<file path="config.mk">
export PLATFORM = asap7
export DESIGN_NAME = serial_adder_n_flat
export DESIGN_NICKNAME = d
export VERILOG_FILES = /design/src/rtl/serial_adder_n_if.sv /design/src/rtl/serial_adder_n.sv /design/src/flat_wrapper.sv
export SDC_FILE = /design/constraint.sdc
export NUM_CORES = 1
export LEC_CHECK = 0
export ABC_AREA = 1
export BUFFER_PORTS_ARGS = -buffer_cell BUFx2_ASAP7_75t_R
export CAP_MARGIN = 20
export CELL_PAD_IN_SITES_DETAIL_PLACEMENT = 0
export CELL_PAD_IN_SITES_GLOBAL_PLACEMENT = 1
export CORE_MARGIN = 0.75
export CORE_UTILIZATION = 28
export CORNER = BC
export CTS_BUF_LIST = BUFx16f_ASAP7_75t_R
export DETAILED_ROUTE_END_ITERATION = 10
export PLACE_DENSITY_LB_ADDON = 0.1
export SLEW_MARGIN = 10
export SYNTH_ARGS = -nofsm -noshare
export SYNTH_HDL_FRONTEND = slang
export SYNTH_SLANG_ARGS = --single-unit
</file>
<file path="constraint.sdc">
# times in ps, capacitances in fF
create_clock -name clk -period 150 [get_ports clk]
set_input_delay 0 -clock clk [delete_from_list [all_inputs] [get_ports clk]]
set_output_delay 0 -clock clk [all_outputs]
set_load 10 [all_outputs]
</file>
<file path="src/rtl/serial_adder_n_if.sv">
// Handshake/result bundle for serial_adder_n. Sized by WIDTH so several
// differently-sized adders can coexist in one system.
interface serial_adder_n_if #(
   parameter int WIDTH = 8
);
   // Handshake: start acts as valid and ~busy as ready. A request transfers
   // on a rising edge where start=1 and busy=0, which includes the done cycle.
   // done pulses for one cycle once the transferred request has completed.
   logic             start;
   logic             sub;
   logic             cin;
   logic [WIDTH-1:0] a;
   logic [WIDTH-1:0] b;
   logic             busy;
   logic             done;
   logic [WIDTH-1:0] sum;
   logic             cout;
   logic             ovf;
   logic [1:0]       dbg_state;

   modport master (
      output start, sub, cin, a, b,
      input  busy, done, sum, cout, ovf, dbg_state
   );

   modport slave (
      input  start, sub, cin, a, b,
      output busy, done, sum, cout, ovf, dbg_state
   );
endinterface

</file>
<file path="src/rtl/serial_adder_n.sv">
// Multi-cycle adder/subtractor: one SLICE-bit ripple stage per clock,
// least-significant slice first, carry kept in a register between steps.
module serial_adder_n #(
   parameter int WIDTH = 8,
   parameter int SLICE = 1
) (
   input logic              clk,
   input logic              rst_n,
   serial_adder_n_if.slave  bus
);
   localparam int STEPS = WIDTH / SLICE;
   localparam int CW    = (STEPS > 1) ? $clog2(STEPS) : 1;
   localparam logic [CW-1:0] LAST = CW'(STEPS - 1);

   typedef enum logic [1:0] {
      IDLE = 2'd0,
      RUN  = 2'd1,
      DONE = 2'd2
   } state_t;

   state_t           state;
   logic [WIDTH-1:0] a_sr;
   logic [WIDTH-1:0] b_sr;
   logic [WIDTH-1:0] sum_sr;
   logic             carry;
   logic [CW-1:0]    cnt;
   logic             busy_r;
   logic             done_r;
   logic [WIDTH-1:0] sum_r;
   logic             cout_r;
   logic             ovf_r;

   logic [SLICE:0]   slice_sum;
   logic [WIDTH-1:0] sum_next;
   logic             msb_cin;

   assign slice_sum = {1'b0, a_sr[SLICE-1:0]} + {1'b0, b_sr[SLICE-1:0]}
                    + {{SLICE{1'b0}}, carry};
   // New slice enters at the top; after STEPS shifts the result is aligned.
   assign sum_next  = (sum_sr >> SLICE) | (WIDTH'(slice_sum[SLICE-1:0]) << (WIDTH - SLICE));
   // Carry into the slice MSB recovered from its sum bit: s = a ^ b ^ cin.
   assign msb_cin   = a_sr[SLICE-1] ^ b_sr[SLICE-1] ^ slice_sum[SLICE-1];

   always_ff @(posedge clk or negedge rst_n) begin
      if (!rst_n) begin
         state  <= IDLE;
         a_sr   <= '0;
         b_sr   <= '0;
         sum_sr <= '0;
         carry  <= 1'b0;
         cnt    <= '0;
         busy_r <= 1'b0;
         done_r <= 1'b0;
         sum_r  <= '0;
         cout_r <= 1'b0;
         ovf_r  <= 1'b0;
      end else begin
         case (state)
            IDLE, DONE: begin
               done_r <= 1'b0;
               if (bus.start) begin
                  // Subtract is a + ~b + ~cin, so invert B and the carry-in here.
                  a_sr   <= bus.a;
                  b_sr   <= bus.b ^ {WIDTH{bus.sub}};
                  carry  <= bus.cin ^ bus.sub;
                  cnt    <= '0;
                  busy_r <= 1'b1;
                  state  <= RUN;
               end else begin
                  state  <= IDLE;
               end
            end
            RUN: begin
               sum_sr <= sum_next;
               carry  <= slice_sum[SLICE];
               a_sr   <= a_sr >> SLICE;
               b_sr   <= b_sr >> SLICE;
               cnt    <= cnt + 1'b1;
               if (cnt == LAST) begin
                  sum_r  <= sum_next;
                  cout_r <= slice_sum[SLICE];
                  ovf_r  <= msb_cin ^ slice_sum[SLICE];
                  busy_r <= 1'b0;
                  done_r <= 1'b1;
                  state  <= DONE;
               end
            end
            default: state <= IDLE;
         endcase
      end
   end

   assign bus.busy      = busy_r;
   assign bus.done      = done_r;
   assign bus.sum       = sum_r;
   assign bus.cout      = cout_r;
   assign bus.ovf       = ovf_r;
   assign bus.dbg_state = state;
endmodule

</file>
<file path="src/flat_wrapper.sv">
// flat-port wrapper written by rule: the top's interface ports become plain ports
module serial_adder_n_flat 
#(
   parameter int WIDTH = 8,
   parameter int SLICE = 1
)
  (clk, rst_n, bus_start, bus_sub, bus_cin, bus_a, bus_b, bus_busy, bus_done, bus_sum, bus_cout, bus_ovf, bus_dbg_state);
  serial_adder_n_if #(.WIDTH(WIDTH)) bus_i ();
  input logic clk;
  input logic rst_n;
  input wire logic [$bits(bus_i.start)-1:0] bus_start;
  input wire logic [$bits(bus_i.sub)-1:0] bus_sub;
  input wire logic [$bits(bus_i.cin)-1:0] bus_cin;
  input wire logic [$bits(bus_i.a)-1:0] bus_a;
  input wire logic [$bits(bus_i.b)-1:0] bus_b;
  output wire logic [$bits(bus_i.busy)-1:0] bus_busy;
  output wire logic [$bits(bus_i.done)-1:0] bus_done;
  output wire logic [$bits(bus_i.sum)-1:0] bus_sum;
  output wire logic [$bits(bus_i.cout)-1:0] bus_cout;
  output wire logic [$bits(bus_i.ovf)-1:0] bus_ovf;
  output wire logic [$bits(bus_i.dbg_state)-1:0] bus_dbg_state;
  assign bus_i.start = bus_start;
  assign bus_i.sub = bus_sub;
  assign bus_i.cin = bus_cin;
  assign bus_i.a = bus_a;
  assign bus_i.b = bus_b;
  assign bus_busy = bus_i.busy;
  assign bus_done = bus_i.done;
  assign bus_sum = bus_i.sum;
  assign bus_cout = bus_i.cout;
  assign bus_ovf = bus_i.ovf;
  assign bus_dbg_state = bus_i.dbg_state;
  serial_adder_n #(.WIDTH(WIDTH), .SLICE(SLICE)) u_core (.clk(clk), .rst_n(rst_n), .bus(bus_i));
endmodule
</file>
==> results of run 1 <==
==> cells in the mapped netlist (2+ instances only) <==
library cell  number  area (um^2)
INVx3              3        0.219
AOI21x1            5        0.583
OAI22x1            4        0.583
NOR3x1             5        0.802
AO21x1             7        0.612
INVx1             39         1.71
DFFASRHQNx1       41         15.5
AOI22x1            7         1.02
OAI21x1           11         1.28
NAND2x2            2        0.292
XNOR2x2            2        0.321
BUFx6f             4        0.583
NAND3x1           19         3.05
XOR2x2             9         1.44
NOR2x2             2        0.292
BUFx3              7        0.612
NOR2x1            10        0.875
NAND2x1           45         3.94
==> how the worst max path moves through the flow <==
stage                                       start          endpoint  slack, ps  cells after the start
final                                u_core.carry  u_core.sum_sr[7]          1                      5
after detailed placement             u_core.carry  u_core.sum_sr[7]         -3                      5
after global placement               u_core.carry  u_core.sum_sr[7]         -1                      5
after floorplan           u_core.bus.dbg_state[1]    u_core.b_sr[0]         -9                      6
after CTS                 u_core.bus.dbg_state[0]    u_core.a_sr[4]       -0.9                      6
after global routing                 u_core.carry  u_core.sum_sr[7]         -8                      5
==> cells by family (layout without fill, tap and decap cells) <==
group / Yosys count / after routing / share of synthesized area, %
other: 1 / 41 / 0.128
AND/OR/NAND/NOR: 83 / 84 / 27.0
AO/OA/AOI/OAI: 35 / 35 / 12.2
buffers and inverters: 55 / 132 / 9.65
adder cells (fa/ha/maj): 1 / 1 / 0.595
flip-flops: 41 / 41 / 45.3
XOR/XNOR: 11 / 11 / 5.14
==> timing repair <==
| item | 4_1_cts | 5_1_grt |
|---|---|---|
| setup buffers | 0 | 2 |
| hold buffers | 24 | 0 |
| pin swaps | 3 | 6 |
| cloned | 0 | 1 |
| endpoints found under the setup margin | 7 | 25 |
| endpoints found under the hold margin | 55 | 0 |
| resized for setup | 1 | 3 |
==> through the flow <==
step           std cells  utilization, %
3_3_place_gp         391            35.3
3_5_place_dp         391            35.3
5_1_grt              425            38.6
2_1_floorplan        267               -
4_1_cts              422            38.3
6_report             425            38.6
==> routing by layer <==
layer | track usage (%) | vias up
M4 | 1.51 | 18
M1 | - | 887
M6 | 0 | 0
M3 | 10.2 | 67
M7 | 0 | -
M2 | 11.9 | 1217
M5 | 1.30 | 0
==> layout make-up <==
| type | instances | area share (%) |
|---|---|---|
| clock buffer | 5 | 3.49 |
| clock inverter | 2 | 0.285 |
| inverter | 42 | 4.25 |
| multi-input combinational | 131 | 33.8 |
| sequential | 41 | 33.8 |
| tap | 80 | 5.07 |
| tie | 41 | 3.90 |
| timing repair buffer | 83 | 15.4 |
==> sequential cells by signal, indices dropped and copies added, names as in the netlist <==
name	cells
u_core.carry	1
u_core.sum_sr	7
u_core.bus.sum	8
u_core.bus.dbg_state	2
u_core.cnt	3
u_core.a_sr	8
u_core.b_sr	8
u_core.bus.busy	1
u_core.bus.ovf	1
u_core.bus.cout	1
u_core.bus.done	1
==> power by group through the flow <==
stage                     registers [uW]  clock network [uW]  logic (uW)
after floorplan                      727                   0        1280
after global placement               741                   0        1540
after detailed placement             741                   0        1540
after CTS                            736                 490        1560
after global routing                 743                 503        1650
final                                734                 482        1570
==> worst max-delay path, delay by kind of cell (launching register included) <==
kind | cells | cell delay (ps)
flip-flops | 1 | 44
adder cells (fa/ha/maj) | 1 | 40
buffers and inverters | 2 | 32
AO/OA/AOI/OAI | 1 | 11
AND/OR/NAND/NOR | 1 | 7
==> reports/qor.yml, run 1 <==
yosys_warnings: 1
fin_crit_ps: 149
wl_per_cell_um: 1.44
dieArea_um2: 158
num_vias: 2189
core.rowCount: 40
first_pass_iters: 3
drv_slew: 0
power.share.switching_pct: 44.3
cts_buffers: 5
hold_depth: 4
maxCapViolations: 0
seq_area_frac_synth_pct: 45.3
drive_gt1_share_pct: 32.2
r2r-start: "u_core.carry"
critPathLaunchType: "flip-flop"
worstPathCellList: "INVx2 -> FAx1 -> BUFx3 -> NOR2x1 -> AO21x1"
max-clock-path-buffers: 2
route.detailed.drc: 0
area_growth_pct: 34.1
route.m4.wl_um: 28
grt_max_degree: 42
synth-async-reset-ratio_pct: 100
cp-end-kind: "flip-flop"
grt_pass1_wl_mm: 1.04
final-hold-violation-count: 0
start_util_pct: 28.8
grt_pass1_vias: 2194
core_area_um2: 119
die_w_um: 12.6
setup_viol: 0
portBuffers: 34
ys_ff_latch: 41
wl_m3_um: 303
hp-class: "in -> reg"
cts_max_level: 2
highest_layer: "M5"
finalInstanceArea_um2: 46.0
multi_input_area_um2: 15.5
drt_iter0_drc: 29
path_class: "reg -> reg"
synth.distinct_cells: 23
r2r_setup_slack_ps: 1
syn_inst: 227
nets: 367
cp_slowest_cell: "DFFASRHQNx1"
switchingPower_uw: 1230
grt_overflow: 0
gp_congestion: 0.503
mostFrequentLayoutCells: "BUFx2 (57), NAND2x1 (45), DFFASRHQNx1 (41), TIEHIx1 (41), INVx1 (38)"
slowest_delay_ps: 44
crit_required_ps: 168
postRouteAntennaNets: 0
fp.dieH_um: 12.6
hpwlAfterDp_um: 430
sequentialPowerShare_pct: 26.4
max_freq_mhz: 6720
finalCritPeriodShare_pct: 99.2
final.setup.worst_slack_ps: 1.17
ir_drop_mv: 19.3
mostFrequentLayoutCell: "BUFx2"
clk_pin_slew_ps: 8
skew_ps: 2.41
fillers: 641
seq_area_um2: 15.5
routed_wl_um: 610
place_ws_ps: -3.19
whs_ps: 1.22
slew_headroom_pct: 67.0
status: "finished clean"
via_per_inst: 5.15
worstPathArrival_ps: 167
track_usage_pct: 5.11
cts_tree: "done"
tightestPinTransition_ps: 106
grt_setup_unrepaired: "true"
cts_root_buf: "BUFx16f"
clkSinkCount: 41
synth_area_per_cell_um2: 0.151
combPwrFrac_pct: 56.3
clkLatencyLatePin_ps: 32
intPower_uw: 1550
r2r_cells: 5
wl_m2_um: 267
antenna_cells: 0
tns_ps: 0
dpl_cell_area_um2: 42.0
p_leak_uw: 0.0233
min_to: "u_core.b_sr[0]"
cellPowerDensity_nw_per_um2: 60500
p_clk_share_pct: 17.3
cp_max_fo: 2
ios: 35
synth_top_flop_cell: "DFFASRHQNx1"
p_total_uw: 2780
hp-start: "bus_b[0]"
syn-cell-area_um2: 34.3
r2r_end: "u_core.sum_sr[7]"
Note: power is estimated with default switching activity, not from simulation.
==> run 2: changes to the inputs <==
Settings changed: CORE_MARGIN 0.75 to 1.5.
==> run 2 against run 1 <==
The run now ends with setup timing unresolved. Wire length rose by 9.5%. Clock-buffer cell count did not move. Non-clock buffer count rose by 2. First-iteration DRC count rose by 79%. Highest routed layer unchanged.
==> reports/qor.yml, run 2 (same netlist as run 1, synthesis figures left out) <==
cp_max_fo: 2
wl_m3_um: 312
route.detailed.drc: 0
dpl_cell_area_um2: 41.4
switchingPower_uw: 1260
path_class: "reg -> reg"
finalCritPeriodShare_pct: 101
hp-class: "in -> reg"
start_util_pct: 28.8
clkLatencyLatePin_ps: 33
clk_pin_slew_ps: 9
cts_root_buf: "BUFx16f"
finalInstanceArea_um2: 46.5
worstPathCellList: "INVx2 -> FAx1 -> BUFx3 -> NOR2x1 -> AO21x1"
whs_ps: 0.464
cp_slowest_cell: "DFFASRHQNx1"
dieArea_um2: 198
hpwlAfterDp_um: 447
grt_max_degree: 42
wl_m2_um: 289
core.rowCount: 40
postRouteAntennaNets: 0
fillers: 661
max-clock-path-buffers: 2
p_total_uw: 2830
drt_iter0_drc: 52
final.setup.worst_slack_ps: -1.45
die_w_um: 14.1
critPathLaunchType: "flip-flop"
area_growth_pct: 35.5
drv_slew: 0
crit_required_ps: 168
mostFrequentLayoutCells: "BUFx2 (60), NAND2x1 (45), DFFASRHQNx1 (41), TIEHIx1 (41), INVx1 (37)"
via_per_inst: 5.16
combPwrFrac_pct: 56.7
fp.dieH_um: 14.1
gp_congestion: 0.482
sequentialPowerShare_pct: 25.9
skew_ps: 2.34
slew_headroom_pct: 80.6
path_buf_inv: 2
grt_setup_unrepaired: "true"
portBuffers: 34
fin_crit_ps: 151
grt_pass1_wl_mm: 1.08
routed_wl_um: 668
grt_pass1_vias: 2172
ir_drop_mv: 17.5
p_clk_share_pct: 17.4
setup_viol: 1
cts_buffers: 5
antenna_cells: 0
status: "finished, violations left"
max_freq_mhz: 6600
mostFrequentLayoutCell: "BUFx2"
final-hold-violation-count: 0
worstPathArrival_ps: 169
p_leak_uw: 0.0236
core_area_um2: 119
clkSinkCount: 41
drive_gt1_share_pct: 33.3
cts_max_level: 2
maxCapViolations: 0
cp-end-kind: "flip-flop"
final_util_pct: 39.1
route.m4.wl_um: 43
tightestPinTransition_ps: 62.2
crit_family: "flip-flops"
slowest_delay_ps: 44
power.share.switching_pct: 44.5
track_usage_pct: 4.28
first_pass_iters: 2
wl_per_cell_um: 1.56
violations: "setup timing"
num_vias: 2210
cellPowerDensity_nw_per_um2: 60900
grt_overflow: 0
intPower_uw: 1570
cts_tree: "done"
ios: 35
nets: 369
[run 2: worst paths after layout]
kind / start / to / slack [ps] / depth (start not counted)
min in group asynchronous: rst_n / u_core.sum_sr[1] / 5 / 4
max: u_core.carry / u_core.sum_sr[7] / -1 / 5
min: bus_b[0] / u_core.b_sr[0] / 0.5 / 4
min reg2reg: u_core.a_sr[7] / u_core.a_sr[7] / 38 / 1
max reg2reg: u_core.carry / u_core.sum_sr[7] / -1 / 5
max in group asynchronous: rst_n / u_core.carry / 126 / 4
[run 2: worst register-to-register path, stage delays in order, from the launching register on]
cell         delay (ps)
DFFASRHQNx1          44
INVx2                13
FAx1                 41
BUFx3                20
NOR2x1                7
AO21x1               12
[run 2: cell type report]
type                       instances  area (um^2)  area share [%]
clock inverter                     3        0.219           0.471
timing repair buffer              85         7.32            15.8
multi-input combinational        131         15.7            33.7
sequential                        41         15.5            33.4
tie                               41         1.79            3.86
inverter                          42         1.98            4.27
clock buffer                       5         1.60            3.45
tap                               80         2.33            5.02
[run 2: power groups by stage]
stage,combinational [uW],sequential [uW],clock [uW]
after global placement,1470,739,0
after CTS,1530,735,502
after detailed placement,1470,740,0
final,1600,733,493
after global routing,1690,743,516
after floorplan,1280,727,0
[run 2: repair_timing]
item,CTS,global route
endpoints found under the hold margin,57,0
endpoints found under the setup margin,13,31
resized for setup,2,9
hold buffers,27,0
setup buffers,1,6
pin swaps,1,3
cloned,1,2
[run 2: stage by stage]
step / setup slack [ps] / instances / TNS, ps
2_1_floorplan: -8.80 / 267 / -177
3_3_place_gp: -3.47 / 383 / -6.30
3_5_place_dp: -6.39 / 383 / -21.9
4_1_cts: -1.85 / 420 / -1.85
5_1_grt: -5.74 / 428 / -8.40
6_report: -1.45 / 428 / -1.45
[run 2: metal layers]
layer	vias up	share of wire, %	track usage [%]
M2	1233	43	9.63
M6	0	0	0
M7	-	0	0
M1	891	-	-
M3	66	47	8.23
M5	0	3.4	1.40
M4	20	6.4	1.70
